This design was run with a modified .lib file in place of the original IHP SG13G2 PDK's. Gate delays, capacitances and power were changed (see the excerpt below), so these are not the results of the original IHP SG13G2. The PDK's .lef, .gds and wire RC files are unchanged.

==> config.mk <==
export PLATFORM = ihp-sg13g2
export DESIGN_NAME = pc_unit
export DESIGN_NICKNAME = d
export VERILOG_FILES = /design/src/rtl/pc_unit.sv
export SDC_FILE = /design/constraint.sdc
export NUM_CORES = 1
export LEC_CHECK = 0
export ABC_AREA = 1
export BUFFER_PORTS_ARGS = -buffer_cell sg13g2_buf_2
export CORE_AREA = 30 30 301 304
export CTS_CLUSTER_DIAMETER = 200
export CTS_CLUSTER_SIZE = 4
export DETAILED_ROUTE_END_ITERATION = 12
export DIE_AREA = 0 0 331 334
export LIB_FILES = /design/modified/sg13g2_stdcell_typ_1p20V_25C.lib
export PLACE_DENSITY = 0.44
export RECOVER_POWER = 50
export SYNTH_ARGS = -nofsm -noshare
export SYNTH_HDL_FRONTEND = slang
export SYNTH_SLANG_ARGS = --single-unit
export TNS_END_PERCENT = 30
==> constraint.sdc <==
create_clock -name clk -period 6.15 [get_ports clk]
set_input_delay 1.23 -clock clk [delete_from_list [all_inputs] [get_ports clk]]
set_output_delay 1.23 -clock clk [all_outputs]
set_load 0.05 [all_outputs]
==> src/rtl/pc_unit.sv <==
// Program-counter unit for the MIPS fetch stage: sequential advance, redirects,
// a circular return-address stack and free-running cycle/stall counters.
module pc_unit #(
  parameter int unsigned             WIDTH        = 32,
  parameter int unsigned             INCR         = 1,
  parameter logic [WIDTH-1:0]        RESET_VECTOR = '0,
  parameter logic [WIDTH-1:0]        EXC_VECTOR   = 32'h0000_0020,
  parameter int unsigned             RAS_DEPTH    = 4,
  parameter int unsigned             CNT_WIDTH    = 32
) (
  input  logic                 clk,
  input  logic                 rst,
  input  logic                 halt,
  input  logic                 exc,
  input  logic                 stall,
  input  logic                 ret,
  input  logic                 call,
  input  logic                 bj,
  input  logic [WIDTH-1:0]     target,
  output logic [WIDTH-1:0]     pc,
  output logic                 ras_empty,
  output logic                 ras_full,
  output logic                 ras_ovf,
  output logic                 ras_unf,
  output logic [CNT_WIDTH-1:0] cycles,
  output logic [CNT_WIDTH-1:0] stalls
);

  localparam int unsigned PW = $clog2(RAS_DEPTH);
  localparam int unsigned CW = PW + 1;
  localparam logic [PW-1:0]        PTR_ONE = PW'(1);
  localparam logic [CW-1:0]        CNT_ONE = CW'(1);
  localparam logic [CW-1:0]        CNT_MAX = CW'(RAS_DEPTH);
  localparam logic [CNT_WIDTH-1:0] PERF_ONE = CNT_WIDTH'(1);
  localparam logic [WIDTH-1:0]     PC_INCR = WIDTH'(INCR);

  logic [WIDTH-1:0]     r_pc;
  logic [WIDTH-1:0]     r_ras [RAS_DEPTH];
  logic [PW-1:0]        r_wp;
  logic [CW-1:0]        r_cnt;
  logic                 r_ovf;
  logic                 r_unf;
  logic [CNT_WIDTH-1:0] r_cycles;
  logic [CNT_WIDTH-1:0] r_stalls;

  logic [WIDTH-1:0] w_pc_inc;
  logic [WIDTH-1:0] w_top;
  logic             w_empty;
  logic             w_full;
  logic             w_active;
  logic             w_push;

  assign w_pc_inc = r_pc + PC_INCR;
  assign w_top    = r_ras[r_wp - PTR_ONE];
  assign w_empty  = (r_cnt == '0);
  assign w_full   = (r_cnt == CNT_MAX);
  // Redirect inputs only matter when nothing of higher priority is asserted.
  assign w_active = !rst && !halt && !exc && !stall;
  assign w_push   = w_active && !ret && call;

  always_ff @(posedge clk) begin
    if (rst) begin
      r_pc     <= RESET_VECTOR;
      r_wp     <= '0;
      r_cnt    <= '0;
      r_ovf    <= 1'b0;
      r_unf    <= 1'b0;
      r_cycles <= '0;
      r_stalls <= '0;
    end else if (!halt) begin
      r_cycles <= r_cycles + PERF_ONE;
      if (exc) begin
        r_pc  <= EXC_VECTOR;
        r_cnt <= '0;
      end else if (stall) begin
        r_stalls <= r_stalls + PERF_ONE;
      end else if (ret) begin
        if (!w_empty) begin
          r_pc  <= w_top;
          r_cnt <= r_cnt - CNT_ONE;
          r_wp  <= r_wp - PTR_ONE;
        end else begin
          r_pc  <= w_pc_inc;
          r_unf <= 1'b1;
        end
      end else if (call) begin
        r_pc <= target;
        r_wp <= r_wp + PTR_ONE;
        // A full stack overwrites its oldest entry and keeps the count pinned.
        if (w_full) r_ovf <= 1'b1;
        else        r_cnt <= r_cnt + CNT_ONE;
      end else if (bj) begin
        r_pc <= target;
      end else begin
        r_pc <= w_pc_inc;
      end
    end
  end

  // Entry storage carries no reset; validity is tracked by r_cnt alone.
  always_ff @(posedge clk) begin
    if (w_push) r_ras[r_wp] <= w_pc_inc;
  end

  assign pc        = r_pc;
  assign ras_empty = w_empty;
  assign ras_full  = w_full;
  assign ras_ovf   = r_ovf;
  assign ras_unf   = r_unf;
  assign cycles    = r_cycles;
  assign stalls    = r_stalls;

endmodule

==> ihp-sg13g2_excerpts/config.mk <==
# From ihp-sg13g2/config.mk (excerpt)
# A value set with ?= is a default, which the design's own settings replace.
export DONT_USE_CELLS += \
sg13g2_lgcp_1 \
sg13g2_sighold \
sg13g2_slgcp_1 \
sg13g2_dfrbp_2
export MIN_ROUTING_LAYER    ?= Metal2
export MAX_ROUTING_LAYER    ?= Metal5
==> ihp-sg13g2_excerpts/tech.lef <==
# From ihp-sg13g2/lef/sg13g2_tech.lef (excerpt)
LAYER Metal2
  TYPE ROUTING ;
  DIRECTION VERTICAL ;
  PITCH 0.48 ;
  WIDTH 0.20 ;
END Metal2
LAYER Metal3
  TYPE ROUTING ;
  DIRECTION HORIZONTAL ;
  PITCH 0.42 ;
  WIDTH 0.20 ;
END Metal3
LAYER Metal4
  TYPE ROUTING ;
  DIRECTION VERTICAL ;
  PITCH 0.48 ;
  WIDTH 0.20 ;
END Metal4
LAYER Metal5
  TYPE ROUTING ;
  DIRECTION HORIZONTAL ;
  PITCH 0.42 ;
  WIDTH 0.20 ;
END Metal5
# From ihp-sg13g2/lef/sg13g2_stdcell.lef (excerpt)
SITE CoreSite
  CLASS CORE ;
  SIZE 0.48 BY 3.78 ;
END CoreSite
==> ihp-sg13g2_excerpts/setRC.tcl <==
# From ihp-sg13g2/setRC.tcl (excerpt)
# kohm/um and pF/um, for estimates until the routed wires are extracted.
set_layer_rc -layer Metal2 -resistance 2.53519E-03 -capacitance 1.69121E-04
set_layer_rc -layer Metal3 -resistance 1.54329E-03 -capacitance 1.82832E-04
set_layer_rc -layer Metal4 -resistance 6.31424E-04 -capacitance 1.66454E-04
set_layer_rc -layer Metal5 -resistance 6.84051E-04 -capacitance 8.57431E-05
set_wire_rc -signal -resistance 2.07259E-03 -capacitance 1.73072E-04
set_wire_rc -clock -resistance 2.48603E-03 -capacitance 1.44812E-04
==> ihp-sg13g2_excerpts/modified/cells.lib <==
/* Modified .lib (not the original IHP SG13G2 values) */
/* An excerpt, not the whole library; the values are the modified ones that the flow read. It holds,
   for a selection of cell families, the type with the most total area after synthesis of the first
   run. It also covers part of the worst setup path after layout of the first run. Delay tables are
   given for some arcs of that path, cut to the rows and columns near its slews and loads. The other
   tables are samples, cut to their first index points. Other cells, attributes and tables are
   omitted. */
/* /design/modified/sg13g2_stdcell_typ_1p20V_25C.lib (modified) */
library (sg13g2_stdcell_typ_1p20V_25C) {
  delay_model : table_lookup;
  capacitive_load_unit (1,pf);
  leakage_power_unit : "1pW";
  time_unit : "1ns";
  voltage_unit : "1V";
  nom_voltage : 1.2;
  power_lut_template (POWER_7x7ds1) {
    variable_1 : input_transition_time;
    variable_2 : total_output_net_capacitance;
  }
  lu_table_template (TIMING_DELAY_7x7ds1) {
    variable_1 : input_net_transition;
    variable_2 : total_output_net_capacitance;
  }
  power_lut_template (passive_POWER_7x1ds1) {
    variable_1 : input_transition_time;
  }
  cell (sg13g2_a221oi_1) {
    area : 14.5152;
    cell_leakage_power : 102.606;
    pin (Y) {
      direction : "output";
      function : "!((A1*A2)+(B1*B2)+C1)";
      max_capacitance : 0.3;
      timing () {
        related_pin : "A1";
        timing_sense : negative_unate;
        timing_type : combinational;
        cell_rise (TIMING_DELAY_7x7ds1) {
          index_1 ("0.0186, 0.0966");
          index_2 ("0.001, 0.0234, 0.039");
          values ( \
            "0.131352, 0.378041, 0.547253", \
            "0.166219, 0.415494, 0.585127" \
          );
        }
      }
    }
    pin (A1) {
      direction : "input";
      capacitance : 0.00272923;
    }
    pin (A2) {
      direction : "input";
      capacitance : 0.00276227;
    }
    pin (B1) {
      direction : "input";
      capacitance : 0.00269057;
    }
    pin (B2) {
      direction : "input";
      capacitance : 0.00277894;
    }
    pin (C1) {
      direction : "input";
      capacitance : 0.00262743;
    }
  }
  cell (sg13g2_and3_1) {
    area : 12.7008;
    cell_leakage_power : 57.1982;
    pin (X) {
      direction : "output";
      function : "(A*B*C)";
      max_capacitance : 0.3;
      timing () {
        related_pin : "A";
        timing_sense : positive_unate;
        timing_type : combinational;
        cell_rise (TIMING_DELAY_7x7ds1) {
          index_1 ("0.0186, 0.0966, 0.174");
          index_2 ("0.001, 0.0234, 0.039");
          values ( \
            "0.0836074, 0.153922, 0.194808", \
            "0.113181, 0.183971, 0.225124", \
            "0.13471, 0.206927, 0.248101" \
          );
        }
      }
    }
    pin (A) {
      direction : "input";
      capacitance : 0.00273858;
    }
    pin (B) {
      direction : "input";
      capacitance : 0.00271556;
    }
    pin (C) {
      direction : "input";
      capacitance : 0.00272428;
    }
  }
  cell (sg13g2_buf_1) {
    area : 7.2576;
    cell_leakage_power : 41.9205;
    pin (X) {
      direction : "output";
      function : "A";
      max_capacitance : 0.3;
      timing () {
        related_pin : "A";
        timing_sense : positive_unate;
        timing_type : combinational;
        cell_fall (TIMING_DELAY_7x7ds1) {
          index_1 ("0.0186, 0.0966, 0.174");
          index_2 ("0.039, 0.0648, 0.108");
          values ( \
            "0.158479, 0.222186, 0.328722", \
            "0.196564, 0.260323, 0.366872", \
            "0.220359, 0.284288, 0.390793" \
          );
        }
      }
    }
    pin (A) {
      direction : "input";
      capacitance : 0.00165227;
    }
  }
  cell (sg13g2_dfrbpq_1) {
    area : 48.9888;
    cell_leakage_power : 377.782;
    pin (Q) {
      direction : "output";
      function : "IQ";
      max_capacitance : 0.3;
      timing () {
        related_pin : "CLK";
        timing_sense : non_unate;
        timing_type : rising_edge;
        cell_rise (TIMING_DELAY_7x7ds1) {
          index_1 ("0.0186, 0.0966");
          index_2 ("0.001, 0.0234, 0.039");
          values ( \
            "0.173506, 0.245927, 0.294008", \
            "0.21521, 0.288269, 0.336479" \
          );
        }
      }
    }
    pin (CLK) {
      direction : "input";
      capacitance : 0.00307434;
      internal_power () {
        rise_power (passive_POWER_7x1ds1) {
          index_1 ("0.0186, 0.0966");
          values ( \
            "0.0115991, 0.0111935" \
          );
        }
      }
    }
    pin (D) {
      direction : "input";
      capacitance : 0.00157578;
    }
    pin (RESET_B) {
      direction : "input";
      capacitance : 0.00564619;
    }
    ff (IQ,IQN) {
      clear : "RESET_B'";
      clocked_on : "CLK";
      next_state : "D";
    }
  }
  cell (sg13g2_inv_1) {
    area : 5.4432;
    cell_leakage_power : 30.2415;
    pin (Y) {
      direction : "output";
      function : "!(A)";
      max_capacitance : 0.3;
    }
    pin (A) {
      direction : "input";
      capacitance : 0.0028101;
    }
  }
  cell (sg13g2_inv_8) {
    area : 18.144;
    pin (Y) {
      direction : "output";
      function : "!(A)";
      max_capacitance : 2.4;
      timing () {
        related_pin : "A";
        timing_sense : negative_unate;
        timing_type : combinational;
        cell_rise (TIMING_DELAY_7x7ds1) {
          index_1 ("0.0966, 0.174, 0.3294");
          index_2 ("0.001, 0.1872, 0.312");
          values ( \
            "0.0297491, 0.125745, 0.170503", \
            "0.0362373, 0.159056, 0.209013", \
            "0.043688, 0.210287, 0.273245" \
          );
        }
      }
    }
    pin (A) {
      direction : "input";
      capacitance : 0.0220017;
    }
  }
  cell (sg13g2_mux2_1) {
    area : 18.144;
    cell_leakage_power : 91.1454;
    pin (X) {
      direction : "output";
      function : "(!S*A0)+(S*A1)";
      max_capacitance : 0.3;
      timing () {
        related_pin : "A0";
        timing_sense : positive_unate;
        timing_type : combinational;
        cell_rise (TIMING_DELAY_7x7ds1) {
          index_1 ("0.0186, 0.0966");
          index_2 ("0.001, 0.0234");
          values ( \
            "0.0505456, 0.0957274", \
            "0.0732667, 0.118661" \
          );
        }
      }
    }
    pin (A0) {
      direction : "input";
      capacitance : 0.00280836;
    }
    pin (A1) {
      direction : "input";
      capacitance : 0.00291346;
    }
    pin (S) {
      direction : "input";
      capacitance : 0.00510081;
    }
  }
  cell (sg13g2_nand2_1) {
    area : 7.2576;
    cell_leakage_power : 53.6221;
    pin (Y) {
      direction : "output";
      function : "!(A*B)";
      max_capacitance : 0.3;
      internal_power () {
        related_pin : "B";
        rise_power (POWER_7x7ds1) {
          index_1 ("0.0186, 0.0966");
          index_2 ("0.001, 0.0234");
          values ( \
            "0.0015537, 0.00167122", \
            "0.00143219, 0.00156279" \
          );
        }
      }
    }
    pin (A) {
      direction : "input";
      capacitance : 0.00277049;
    }
    pin (B) {
      direction : "input";
      capacitance : 0.002859;
    }
  }
  cell (sg13g2_nand3_1) {
    area : 9.072;
    pin (Y) {
      direction : "output";
      function : "!(A*B*C)";
      max_capacitance : 0.3;
      timing () {
        related_pin : "B";
        timing_sense : negative_unate;
        timing_type : combinational;
        cell_fall (TIMING_DELAY_7x7ds1) {
          index_1 ("0.0186, 0.0966, 0.174");
          index_2 ("0.001, 0.0234");
          values ( \
            "0.0367872, 0.130164", \
            "0.0547176, 0.153915", \
            "0.0665415, 0.175682" \
          );
        }
      }
    }
    pin (A) {
      direction : "input";
      capacitance : 0.00276458;
    }
    pin (B) {
      direction : "input";
      capacitance : 0.00288911;
    }
    pin (C) {
      direction : "input";
      capacitance : 0.00286;
    }
  }
  cell (sg13g2_nor2_1) {
    area : 7.2576;
    cell_leakage_power : 67.9973;
    pin (Y) {
      direction : "output";
      function : "!(A+B)";
      max_capacitance : 0.3;
      timing () {
        related_pin : "A";
        timing_sense : negative_unate;
        timing_type : combinational;
        cell_rise (TIMING_DELAY_7x7ds1) {
          index_1 ("0.0966, 0.174");
          index_2 ("0.001, 0.0234, 0.039");
          values ( \
            "0.0669228, 0.208121, 0.300003", \
            "0.0800374, 0.23582, 0.328875" \
          );
        }
      }
    }
    pin (A) {
      direction : "input";
      capacitance : 0.00234132;
    }
    pin (B) {
      direction : "input";
      capacitance : 0.00224768;
    }
  }
  cell (sg13g2_o21ai_1) {
    area : 9.072;
    cell_leakage_power : 51.9224;
    pin (Y) {
      direction : "output";
      function : "!((A1+A2)*B1)";
      max_capacitance : 0.3;
      timing () {
        related_pin : "A1";
        timing_sense : negative_unate;
        timing_type : combinational;
        cell_rise (TIMING_DELAY_7x7ds1) {
          index_1 ("0.0186, 0.0966");
          index_2 ("0.001, 0.0234, 0.039");
          values ( \
            "0.0608258, 0.203501, 0.301195", \
            "0.086767, 0.232989, 0.330942" \
          );
        }
      }
      internal_power () {
        related_pin : "B1";
        rise_power (POWER_7x7ds1) {
          index_1 ("0.0186, 0.0966, 0.174");
          index_2 ("0.001, 0.0234, 0.039");
          values ( \
            "0.00186423, 0.00242956, 0.00242117", \
            "0.00169541, 0.00216974, 0.00221264", \
            "0.00185863, 0.00201051, 0.0021606" \
          );
        }
      }
    }
    pin (A1) {
      direction : "input";
      capacitance : 0.00296696;
    }
    pin (A2) {
      direction : "input";
      capacitance : 0.00293973;
    }
    pin (B1) {
      direction : "input";
      capacitance : 0.00282447;
    }
  }
  cell (sg13g2_or2_1) {
    area : 9.072;
    cell_leakage_power : 43.6601;
    pin (X) {
      direction : "output";
      function : "(A+B)";
      max_capacitance : 0.3;
    }
    pin (A) {
      direction : "input";
      capacitance : 0.00214781;
    }
    pin (B) {
      direction : "input";
      capacitance : 0.00199849;
    }
  }
  cell (sg13g2_or2_2) {
    area : 10.8864;
    pin (X) {
      direction : "output";
      function : "(A+B)";
      max_capacitance : 0.6;
      timing () {
        related_pin : "B";
        timing_sense : positive_unate;
        timing_type : combinational;
        cell_rise (TIMING_DELAY_7x7ds1) {
          index_1 ("0.0186, 0.0966, 0.174");
          index_2 ("0.001, 0.0468");
          values ( \
            "0.0532708, 0.11373", \
            "0.0869499, 0.148258", \
            "0.109199, 0.172305" \
          );
        }
      }
    }
    pin (A) {
      direction : "input";
      capacitance : 0.0021368;
    }
    pin (B) {
      direction : "input";
      capacitance : 0.00198676;
    }
  }
  cell (sg13g2_tiehi) {
    area : 7.2576;
    cell_leakage_power : 44.1302;
    pin (L_HI) {
      direction : "output";
      function : "1";
    }
  }
  cell (sg13g2_xnor2_1) {
    area : 14.5152;
    cell_leakage_power : 77.9068;
    pin (Y) {
      direction : "output";
      function : "!(A^B)";
      max_capacitance : 0.3;
      timing () {
        related_pin : "A";
        timing_sense : non_unate;
        timing_type : combinational;
        cell_rise (TIMING_DELAY_7x7ds1) {
          index_1 ("0.0186, 0.0966");
          index_2 ("0.001, 0.0234, 0.039");
          values ( \
            "0.0435169, 0.149132, 0.221078", \
            "0.0655502, 0.174866, 0.247103" \
          );
        }
      }
    }
    pin (A) {
      direction : "input";
      capacitance : 0.00517205;
    }
    pin (B) {
      direction : "input";
      capacitance : 0.00468125;
    }
  }
}
Results with the modified .lib:
# --- Use of the excerpt's cells after synthesis of the first run ---
synth_cell_usage:
  columns: ["lib_cell", "n", "total_area_um2"]
  rows:
  - ["dfrbpq_1", 231, 11316.4]
  - ["nand2_1", 331, 2402.3]
  - ["o21ai_1", 190, 1723.7]
  - ["inv_1", 214, 1164.8]
  - ["nand3_1", 124, 1124.9]
  - ["buf_1", 82, 595.1]
  - ["nor2_1", 55, 399.2]
  - ["a221oi_1", 24, 348.4]
  - ["xnor2_1", 18, 261.3]
  - ["mux2_1", 11, 199.6]
  - ["and3_1", 8, 101.6]
  - ["or2_1", 4, 36.3]
  - ["inv_8", 1, 18.1]
  - ["or2_2", 1, 10.9]
  - ["tiehi", 1, 7.3]
  - ["types not in the excerpt (16)", 188, 2041.2]
  - ["total", 1483, 21751.0]

# --- Worst setup path after layout of the first run, arc by arc ---
# Loads are pin plus wire capacitance. Wire resistance can move a delay away from a plain table lookup.
layout_launch:
  kind: "input-to-reg"
  input_arrival_ns: 1.2300
layout_arcs:
  columns: ["lib_cell", "arc", "edge_in_out", "wire_delay_in_ns", "in_slew_ns", "fanout", "output_load_pF", "cell_delay_ns", "t_out_ns"]
  rows:
  - ["buf_1", "A->X", "fall->fall", 0.0000, 0.0001, 5, 0.0419, 0.1562, 1.3863]
  - ["inv_8", "A->Y", "fall->rise", 0.0004, 0.1489, 4, 0.0152, 0.0428, 1.4295]
  - ["nand3_1", "B->Y", "rise->fall", 0.0001, 0.0355, 6, 0.0212, 0.1258, 1.5553]
  - ["nor2_1", "A->Y", "fall->rise", 0.0004, 0.1341, 4, 0.0150, 0.1657, 1.7214]
  - ["nand3_1", "A->Y", "rise->fall", 0.0002, 0.1485, 3, 0.0106, 0.1026, 1.8242]
  - ["nor2_1", "B->Y", "fall->rise", 0.0001, 0.0854, 2, 0.0095, 0.1114, 1.9357]
  - ["nand4_1", "A->Y", "rise->fall", 0.0001, 0.1039, 3, 0.0107, 0.1146, 2.0504]
  - ["nor2_1", "B->Y", "fall->rise", 0.0001, 0.1066, 2, 0.0078, 0.1065, 2.1570]
  - ["nand4_1", "A->Y", "rise->fall", 0.0001, 0.0941, 3, 0.0109, 0.1135, 2.2706]
  - ["nor2_1", "B->Y", "fall->rise", 0.0001, 0.1071, 2, 0.0083, 0.1101, 2.3807]
  - ["nand4_1", "A->Y", "rise->fall", 0.0000, 0.0980, 3, 0.0127, 0.1250, 2.5058]
  - ["nor2_2", "B->Y", "fall->rise", 0.0001, 0.1200, 2, 0.0070, 0.0794, 2.5854]
  - ["nand4_1", "A->Y", "rise->fall", 0.0000, 0.0633, 3, 0.0111, 0.1066, 2.6920]
  - ["nor2_1", "B->Y", "fall->rise", 0.0001, 0.1067, 2, 0.0085, 0.1116, 2.8037]
  - ["nand4_1", "A->Y", "rise->fall", 0.0001, 0.0997, 3, 0.0125, 0.1242, 2.9280]
  - ["nor2_2", "B->Y", "fall->rise", 0.0001, 0.1188, 3, 0.0105, 0.0931, 3.0212]
  - ["nand3_1", "A->Y", "rise->fall", 0.0001, 0.0757, 4, 0.0139, 0.1007, 3.1220]
  - ["nor2_1", "B->Y", "fall->rise", 0.0001, 0.0958, 3, 0.0109, 0.1244, 3.2466]
  - ["or2_2", "B->X", "rise->rise", 0.0001, 0.1162, 1, 0.0039, 0.0965, 3.3431]
  - ["nand3_1", "A->Y", "rise->fall", 0.0000, 0.0224, 1, 0.0047, 0.0468, 3.3900]
  - ["inv_1", "A->Y", "fall->rise", 0.0000, 0.0500, 1, 0.0018, 0.0305, 3.4205]
layout_capture:
  arrival_time_ns: 3.4205
  required_ns: 6.4187
  setup_slack_ns: 2.9982

Results with the modified .lib:
==> run metrics, run 1 <==
status=complete, but fails checks; failing checks=fanout limit; critical setup path kind=input pin to flop; CTS tree=done; Syn Area/Cell=14.7 sq um; compound-cell area share of the yosys netlist=12.5%; Netlist cell types=31; Setup Skew=0.00833 ns; port buffer count=139; max-fanout violation count=1; Initial DRT Pass Iterations=4; xor and xnor area share after synthesis=1.80%; DIE AREA=111000 sq um; # clock sinks=231; Total Power=4.81 mW; gr usage total=6.39%; R2R setup slack=3.17 ns; CP startpoint=exc; grt ovf=0; DR vias=10500; # resized after CTS=0; Final nets=1983; fin crit period=3.15 ns; global-route wire length before repair=79500 microns; CP arrival=3.42 ns; initial core utilization=29.5%; slew margin rel.=76.6%; largest family of logic cells by synthesized area=simple AND/OR/NAND/NOR gates; final hold vios=0; RSZ-0062 raised after global routing=false; Chip Width=331 microns; hold_buf cts=0; core area=73700 sq um; clock root buffer=buf_8; Final period util=51.2%; leakage=2190 nW; Synthesis Warnings=1; Layout Utilization=38.2%; critical path endpoint category=flop; Critical Path Start Type=input pin; min-delay src=r_ras[0][28]; Worst Tran Pin Value=0.586 ns; mux contribution to synthesized area=0.918%; clock latency on the worst-skew pair=0.40 ns; die height=334 microns; Starting DRT DRC Count=427; Hold Path Class=flop to flop; Max Slew Vio Count=0; Tapcells=0; mapped cell area=21800 sq um; Bufs on Longest Clock Path=3; worst vdd rail ir drop=2.72 mV; r2r endpoint=pc[28]; largest net degree at the start of global routing=17; layout overhead on the synthesized area=29.5%; DR vias/cell=5.40; Fmax=317 MHz; initial antenna violation count=0; WL final=53700 microns; setup TNS=0 ns; buffer count from post-CTS setup fixing=0; post-synthesis simple-gate area fraction=24.0%; H-tree depth=4; Worst EP required=6.42 ns; detail-routed net length per standard cell=27.6 microns; number of global-route vias before repair=10900; hold depth=2; post-synthesis register bit count=231; worst hold endpoint=r_ras[0][28]; Setup Viol. Count Final=0; worst-path fanout max=6; register area share after synthesis=52.0%; Mapped Cells=1483; num rows=72; DP HPWL=42500 microns; routability cong.=0.527; n_diodes=0; Top FF cell, synth=dfrbpq_1; Ports=140; Detail Route Antenna Nets=0; cts bufs inserted=75; power per cell area=171 nW/um^2; R2R Path Start=pc[1]; R2R cell count=21; CTS clk-pin slew, worst paths=0.02 ns; DRC errors left=0; total of max-cap violations=0; share of layout cells above drive strength 1=6.67%
critical path, stage by stage:
cell	delay, ns
buf_1	0.16
inv_8	0.04
nand3_1	0.13
nor2_1	0.17
nand3_1	0.10
nor2_1	0.11
nand4_1	0.11
nor2_1	0.11
nand4_1	0.11
nor2_1	0.11
nand4_1	0.13
nor2_2	0.08
nand4_1	0.11
nor2_1	0.11
nand4_1	0.12
nor2_2	0.09
nand3_1	0.10
nor2_1	0.12
or2_2	0.10
nand3_1	0.05
inv_1	0.03
final cells by class:
cell class / count / area (sq um)
clock inverter: 1 / 5.44
fill: 4739 / 45500
tie: 231 / 1680
inverter: 215 / 1180
timing repair buffer: 241 / 1820
sequential: 231 / 11300
clock buffer: 81 / 3650
multi-input combinational: 948 / 8520
report_power, final:
part           total, mW  switching [mW]  internal (mW)
Sequential          2.24          0.0244           2.21
Combinational      0.251           0.182         0.0687
Clock               2.32           0.598           1.72
Total               4.81           0.804           4.00
cell usage after synthesis (3+ instances only):
cell | instances | area [sq um]
and3_1 | 8 | 102
mux2_1 | 11 | 200
a221oi_1 | 24 | 348
nand3_1 | 124 | 1120
buf_1 | 82 | 595
nand2b_1 | 45 | 408
dfrbpq_1 | 231 | 11300
nor3_1 | 8 | 72.6
nand2_1 | 331 | 2400
nor2b_2 | 6 | 76.2
buf_8 | 4 | 94.3
xnor2_1 | 18 | 261
xor2_1 | 9 | 131
nand4_1 | 22 | 240
nor4_1 | 6 | 65.3
or2_1 | 4 | 36.3
a21oi_1 | 35 | 318
nor2_1 | 55 | 399
nand3b_1 | 11 | 140
nor2_2 | 6 | 65.3
o21ai_1 | 190 | 1720
and2_1 | 3 | 27.2
a21o_1 | 26 | 330
inv_1 | 214 | 1160
nor2b_1 | 4 | 36.3
worst max path at each step:
stage	slack, ns	depth (start not counted)	end
floorplan	3.10	22	stalls[30]
global placement	2.76	21	stalls[30]
detailed placement	2.71	22	stalls[31]
CTS	3.09	21	pc[28]
global route	2.73	22	stalls[31]
finish	3.00	21	stalls[30]
layer usage:
layer / up-vias / track usage, % / share of wire [%] / wire [microns]
Metal5: - / 0 / 0 / 0
Metal4: 0 / 0.0496 / 1.5 / 829
Metal3: 107 / 11.1 / 47 / 25500
Metal2: 4737 / 14.6 / 51 / 27400
Metal1: 5682 / - / - / -
logic make-up (layout without fill, tap and decap cells):
| kind of cell | count (synthesis) | after routing |
|---|---|---|
| compound gates | 275 | 275 |
| xor+xnor | 27 | 27 |
| buf+inv | 303 | 538 |
| flops | 231 | 231 |
| mux | 11 | 11 |
| other cells | 1 | 231 |
| simple gates | 635 | 635 |
registers in the layout (all words and copies together), names as in the netlist:
signal / count
pc: 32
r_ras: 128
r_wp: 2
ras_unf: 1
cycles: 32
stalls: 32
r_cnt: 3
ras_ovf: 1
cells in the final DEF (no fill, tap or decap), types with 6 or more instances in the layout:
| cell | netlist | layout |
|---|---|---|
| a21o_1 | 26 | 26 |
| a21oi_1 | 35 | 35 |
| a221oi_1 | 24 | 24 |
| and3_1 | 8 | 8 |
| buf_1 | 82 | 204 |
| buf_16 | 0 | 80 |
| buf_2 | 1 | 37 |
| dfrbpq_1 | 231 | 231 |
| inv_1 | 214 | 215 |
| mux2_1 | 11 | 11 |
| nand2_1 | 331 | 331 |
| nand2b_1 | 45 | 45 |
| nand3_1 | 124 | 124 |
| nand3b_1 | 11 | 11 |
| nand4_1 | 22 | 22 |
| nor2_1 | 55 | 57 |
| nor2b_2 | 6 | 6 |
| nor3_1 | 8 | 8 |
| nor4_1 | 6 | 6 |
| o21ai_1 | 190 | 190 |
| tiehi | 1 | 231 |
| xnor2_1 | 18 | 18 |
| xor2_1 | 9 | 9 |
metrics by stage:
step	std cells	worst slack, ns	hold WS (ns)	instance area, sq um
finish	1948	3.00	0.290	28200
global route	1948	2.73	0.299	28200
CTS	1948	3.09	0.292	28400
detailed placement	1866	2.71	0.283	24700
global placement	1866	2.76	0.280	24700
floorplan	1713	3.10	0.268	23400
Power figures use the tool's default switching activity.
==> inputs of run 2 (changes only) <==
==> constraint.sdc (replaced) <==
create_clock -name clk -period 2.95 [get_ports clk]
set_input_delay 0.59 -clock clk [delete_from_list [all_inputs] [get_ports clk]]
set_output_delay 0.59 -clock clk [all_outputs]
set_load 0.05 [all_outputs]
Results with the modified .lib:
==> run 2 against run 1 <==
The flow still finishes with violations (fanout limit). Clock power is 110% higher. Critical endpoint is now pc[30]. Worst setup slack lost 2.6 ns. Cell count up 0.87%. First-iteration DRC count grew 2.3%.
==> run metrics, run 2 (synthesis gave the netlist of run 1 again) <==
final hold vios=0 (unchanged); setup TNS=0 ns (unchanged); Hold Path Class=flop to flop; Final nets=2000 (+0.86%); Starting DRT DRC Count=437 (+2.3%); post-route setup slack=0.435 ns (-2.56 ns); max-fanout violation count=1 (unchanged); Detail Route Antenna Nets=0 (unchanged); Biggest register=r_ras; critical setup path kind=flop to flop; slew margin rel.=80.7% (+4.1 points); critical path's top delay family=simple AND/OR/NAND/NOR gates; Area after DPL=24800 sq um (+0.56%); CTS clk-pin slew, worst paths=0.02 ns (about the same); critical path endpoint category=flop; hold depth=2 (unchanged); Ports=140 (unchanged); port buffer count=139 (unchanged); WL final=54400 microns (+1.3%); number of global-route vias before repair=11200 (+2.4%); initial antenna violation count=0 (unchanged); slowest cell delay on critical path=0.23 ns (+0.06 ns); leakage=2180 nW (-0.52%); CTS tree=done; DR vias/cell=5.39 (-0.22%); die height=334 microns (unchanged); gr usage total=6.54% (+0.15 points); DRC errors left=0 (unchanged); # clock sinks=231 (unchanged); Buf+Inv Stages, Crit Path=1 (-2); layout overhead on the synthesized area=30.2%; CP arrival=2.80 ns (-0.62 ns); fin crit period=2.52 ns; worst hold endpoint=r_ras[3][21]; Largest register FFs=128 (unchanged); share of layout cells above drive strength 1=6.97% (+0.30 points); R2R cell count=21 (unchanged); buffer count from post-CTS setup fixing=0 (unchanged); R2R setup slack=0.43 ns (-2.74 ns); core area=73700 sq um (unchanged); clock root buffer=buf_8; grt ovf=0 (unchanged); pre-CTS setup slack=0.167 ns (-2.55 ns); Chip Width=331 microns (unchanged); total of max-cap violations=0 (unchanged); Initial DRT Pass Iterations=4 (unchanged); routability cong.=0.527 (+0.17%); power per cell area=354 nW/um^2 (+110%); Final Instance Area=28300 sq um (+0.48%); initial core utilization=29.5% (unchanged); # resized after CTS=0 (unchanged); largest net degree at the start of global routing=17 (unchanged); Critical Path Start Type=flop; DP HPWL=43200 microns (+1.7%); RSZ-0062 raised after global routing=false; hold_buf cts=0 (unchanged); n_diodes=0 (unchanged); worst vdd rail ir drop=5.37 mV (+97%); DR vias=10600 (+0.65%); Fmax=398 MHz; failing checks=fanout limit; slowest stage cell, crit path=dfrbpq_1; Worst EP required=3.23 ns (-3.19 ns); crit-path cells=nand2_1, nor2b_2, nand4_1, nor2b_2, nand4_1, nor2b_2, nand4_1, nor2b_2, nand4_1, nor2b_2, nand4_1, nor2b_2, nand4_1, nor2b_2, nand2_1, xor2_1, nand2_1, nand2_1, nand3_1, nand2_1, inv_1; Final period util=85.3%; r2r endpoint=pc[30]; final hold slack=0.290 ns (+0.000453 ns); Tapcells=0 (unchanged); cts bufs inserted=75 (unchanged); DIE AREA=111000 sq um (unchanged); min-delay src=r_ras[3][21]; num rows=72 (unchanged); Max Slew Vio Count=0 (unchanged); Setup Viol. Count Final=0 (unchanged); status=complete, but fails checks; commonest non-fill, non-tap cells in the layout=nand2_1 (331), dfrbpq_1 (231), tiehi (231); Setup Skew=0.00668 ns (-0.00165 ns); most common cell after layout, fill and taps aside=nand2_1; Bufs on Longest Clock Path=3 (unchanged); worst-path fanout max=6 (unchanged); R2R Path Start=pc[1]; global-route wire length before repair=81400 microns (+2.3%); detail-routed net length per standard cell=27.7 microns (+0.47%); H-tree depth=4 (unchanged); Worst Tran Pin Value=0.484 ns (-0.102 ns); most used cell along the critical path=nor2b_2; clock latency on the worst-skew pair=0.41 ns (about the same)
## run 2: cell types whose count changed in the layout (fill, tap and decap cells not counted), sizes merged
cell and delta:
buf +17
## run 2: power breakdown
part	total, mW	internal (mW)	switching (mW)
clock network	4.84	3.59	1.25
registers	4.66	4.61	0.0488
logic	0.525	0.146	0.379
total	10.0	8.35	1.68
## run 2: area by class of cell
| cell class | count | area [sq um] |
|---|---|---|
| tie cells | 231 | 1680 |
| clock inverters | 1 | 5.44 |
| flip-flops and latches | 231 | 11300 |
| repair buffers | 258 | 1950 |
| clock buffers | 81 | 3650 |
| fillers | 4759 | 45400 |
| inverters | 215 | 1180 |
| multi-input cells | 948 | 8520 |
## run 2: metal layers
| metal | track usage (%) | wire (microns) | vias to the layer above |
|---|---|---|---|
| Metal1 | - | - | 5726 |
| Metal2 | 14.7 | 26800 | 4741 |
| Metal3 | 11.6 | 26200 | 127 |
| Metal4 | 0.0724 | 1440 | 0 |
| Metal5 | 0 | 0 | - |
## run 2: stage by stage
step                cells  util, %  total power [mW]
floorplan            1713        -              5.03
global placement     1883     33.7              5.23
detailed placement   1883     33.7              5.23
CTS                  1965     38.7              10.1
global route         1965     38.4              10.3
finish               1965     38.4              10.0
## run 2: worst min-delay path, stage by stage, from the launching register on
cell      delay (ns)
dfrbpq_1        0.19
nand2_1         0.03
o21ai_1         0.03
## run 2: how the worst max path moves through the flow
stage | startpoint | endpoint | slack, ns | cells past startpoint
2_1_floorplan | exc | stalls[30] | 0.54 | 22
3_3_place_gp | exc | stalls[30] | 0.23 | 21
3_5_place_dp | exc | stalls[30] | 0.17 | 21
4_1_cts | pc[1] | pc[29] | 0.27 | 20
5_1_grt | pc[1] | pc[30] | 0.10 | 21
6_report | pc[1] | pc[30] | 0.43 | 21
==> inputs of run 3 (changes only) <==
--- a/config.mk
+++ b/config.mk
@@ -5,13 +5,12 @@
 export SDC_FILE = /design/constraint.sdc
 export NUM_CORES = 1
 export LEC_CHECK = 0
-export ABC_AREA = 1
 export BUFFER_PORTS_ARGS = -buffer_cell sg13g2_buf_2
-export CORE_AREA = 30 30 301 304
+export CORE_AREA = 30 30 302 305
 export CTS_CLUSTER_DIAMETER = 200
 export CTS_CLUSTER_SIZE = 4
 export DETAILED_ROUTE_END_ITERATION = 12
-export DIE_AREA = 0 0 331 334
+export DIE_AREA = 0 0 332 335
 export LIB_FILES = /design/modified/sg13g2_stdcell_typ_1p20V_25C.lib
 export PLACE_DENSITY = 0.44
 export RECOVER_POWER = 50
Results with the modified .lib:
==> run 3 against run 2 <==
The flow still finishes with violations (fanout limit). Register-to-register slack improved by 0.65 ns. Combinational power decreased by 24%. Hold slack got worse by 0.0059 ns. Sequential power is 1% higher. Die area grew 0.60%. First-iteration DRC count decreased by 10%. Largest power group unchanged.
==> run metrics, run 3 <==
number of global-route vias before repair=10200 (-8.6%); leakage=2230 nW (+2.1%); DR WL Metal4=487 microns (-66%); hold_buf cts=0 (unchanged); status=complete, but fails checks; Hold Path Class=flop to flop; global-route wire length before repair=75900 microns (-6.7%); WL final=50900 microns (-6.4%); clock power share=48.6% (+0.3 points); post-route setup slack=1.09 ns (+0.652 ns); Netlist cell types=35 (+13%); largest net degree at the start of global routing=17 (unchanged); Syn Area/Cell=17.6 sq um (+20%); Register Area=11300 sq um (unchanged); max-fanout violation count=1 (unchanged); Critical Path Start Type=flop; CTS clk-pin slew, worst paths=0.02 ns (about the same); share of layout cells above drive strength 1=8.03% (+1.1 points); Worst Setup EP=pc[21]; Final nets=1716 (-14%); Synth area leaders=dfrbpq_1 (51%), o21ai_1 (5.9%), mux4_1 (5.5%), nand2_1 (4.8%), xnor2_1 (4.5%); Top FF cell, synth=dfrbpq_1; failing checks=fanout limit; R2R cell count=8 (-62%); Starting DRT DRC Count=393 (-10%); Layout Utilization=37.8% (-0.62 points); part of the power in registers=47.4% (+0.9 points); grt ovf=0 (unchanged); initial antenna violation count=0 (unchanged); gr usage total=5.98% (-0.56 points); Tapcells=0 (unchanged); cts bufs inserted=75 (unchanged); CTS tree=done; R2R Path Start=r_cnt[0]; post-route Metal2 wirelength=25400 microns (-5.1%); slew margin rel.=74.7% (-6.0 points); area leader, netlist=dfrbpq_1; Detail Route Antenna Nets=0 (unchanged); Initial DRT Pass Iterations=6 (+2); Mapped Cells=1249 (-16%); Synth top area share=51.5% (-0.55 points); r2r endpoint=pc[21]; H-tree depth=4 (unchanged); clock root buffer=buf_8; num rows=72 (unchanged); power per cell area=356 nW/um^2 (+0.59%); post-synthesis register bit count=231 (unchanged); DP HPWL=39600 microns (-8.4%); sw frac=15.9% (-0.79 points); final hold slack=0.284 ns (-0.00591 ns); commonest non-fill, non-tap cells in the layout=dfrbpq_1 (231), tiehi (231), buf_1 (206); Metal3 wire length=25000 microns (-4.5%); Setup Viol. Count Final=0 (unchanged); Max Slew Vio Count=0 (unchanged); detail-routed net length per standard cell=30.3 microns (+9.4%); CP startpoint=r_cnt[0]; slowest stage cell, crit path=nor2_1; Buf+Inv Stages, Crit Path=3 (+2); n_diodes=0 (unchanged); Chip Width=332 microns (+0.30%); port buffer count=139 (unchanged); worst-path fanout max=8 (+2); Final Instance Area=28000 sq um (-1.3%); most frequent cell after synthesis=dfrbpq_1; Fill cells=4651 (-2.3%); register area share after synthesis=51.5% (-0.55 points); layout overhead on the synthesized area=27.1%; final hold vios=0 (unchanged); core area=73900 sq um (+0.35%); Area after DPL=24500 sq um (-1.5%); Worst EP required=3.17 ns (-0.06 ns); combinational share of power=4.0% (-1.2 points); Synthesis Warnings=1 (unchanged); Ports=140 (unchanged); total of max-cap violations=0 (unchanged); Worst path depth=8 (-62%); RSZ-0062 raised after global routing=false; Total Power=9.96 mW (-0.69%); Pint=8.37 mW (+0.25%); Bufs on Longest Clock Path=3 (unchanged); most used cell along the critical path=buf_1; DRC errors left=0 (unchanged); P_sw=1.59 mW (-5.4%); initial core utilization=29.7% (+0.21 points); Largest register FFs=128 (unchanged); DR vias/cell=5.76 (+6.8%); buffer count from post-CTS setup fixing=0 (unchanged); Biggest register=r_ras; cell count after placement=1599 (-15%); Final period util=63.1% (-22 points); slowest cell delay on critical path=0.30 ns (+0.07 ns); critical setup path kind=flop to flop; Worst Tran Pin Value=0.633 ns (+0.149 ns); worst vdd rail ir drop=5.33 mV (-0.75%); critical path's top delay family=buffers and inverters; R2R setup slack=1.09 ns (+0.65 ns); DIE AREA=111000 sq um (+0.60%); Fmax=537 MHz (+35%); Synth top cells by count=dfrbpq_1 (231), nand2_1 (144), o21ai_1 (142), nor2_1 (132), buf_1 (71); Finished Layout Cells=1681 (-14%); area occupied by multi-input gates=9170 sq um (+7.6%); # resized after CTS=0 (unchanged); # clock sinks=231 (unchanged); mapped cell area=22000 sq um (+1.1%); Setup Skew=0.0119 ns (+0.00526 ns); setup TNS=0 ns (unchanged); die height=335 microns (+0.30%); DR vias=9675 (-8.7%); clock latency on the worst-skew pair=0.40 ns (about the same); pre-CTS setup slack=0.750 ns (+0.584 ns); critical path endpoint category=flop; fin crit period=1.86 ns (-0.652 ns); routability cong.=0.528 (+0.15%); crit-path cells=or3_1, inv_2, nor2_1, buf_1, buf_1, a21oi_1, and3_1, a221oi_1; CP arrival=2.08 ns (-0.72 ns)
run 3: cell count changes after synthesis, sizes merged, moves of 44 or more:
cell,before,now
xnor2,18,68
nand2,331,144
nand3,124,37
buf,88,132
inv,215,39
nor2,61,132
o21ai,190,142
run 3: kinds of logic after synthesis:
| group | count (synthesis) | synth area share (%) |
|---|---|---|
| other | 1 | 0.0330 |
| DFF | 231 | 51.5 |
| xor gates and xnor gates | 96 | 6.34 |
| muxes | 35 | 5.79 |
| buffers and inverters | 171 | 6.75 |
| and+or+nand+nor | 455 | 17.6 |
| AOI/OAI and AO/OA | 260 | 12.0 |
run 3: worst min-delay path by stage:
stage                 start            to  slack, ns  depth (start not counted)
3_5_place_dp    r_ras[3][1]   r_ras[3][1]       0.28                          2
5_1_grt        r_ras[3][27]  r_ras[3][27]       0.30                          2
6_report        r_ras[3][1]   r_ras[3][1]       0.28                          2
2_1_floorplan  r_ras[1][11]  r_ras[1][11]       0.27                          2
3_3_place_gp   r_ras[3][16]  r_ras[3][16]       0.28                          2
4_1_cts         r_ras[3][1]   r_ras[3][1]       0.29                          2
run 3: final cells by class:
class	count	area share, %
clock inverter	1	0.0195
clock buffer	81	13.1
timing repair buffer	252	6.84
inverter	39	0.766
sequential	231	40.5
multi-input combinational	846	32.8
tie	231	6.00
run 3: tightest hold or removal path: stages, from the launching register on:
cell	delay (ns)
dfrbpq_1	0.19
nand2_1	0.02
o21ai_1	0.03
run 3: layer usage:
| metal | part of all wire, % | vias to the layer above | track usage [%] |
|---|---|---|---|
| Metal4 | 0.96 | 0 | 0 |
| Metal3 | 49 | 71 | 10.7 |
| Metal2 | 50 | 4462 | 13.4 |
| Metal5 | 0 | - | 0 |
| Metal1 | - | 5142 | - |
run 3: power groups by stage:
| stage | combinational, mW | clock, mW | sequential (mW) |
|---|---|---|---|
| finish | 0.399 | 4.84 | 4.72 |
| global route | 0.451 | 5.06 | 4.73 |
| CTS | 0.409 | 4.91 | 4.72 |
| detailed placement | 0.406 | 0 | 4.75 |
| global placement | 0.404 | 0 | 4.75 |
| floorplan | 0.248 | 0 | 4.77 |
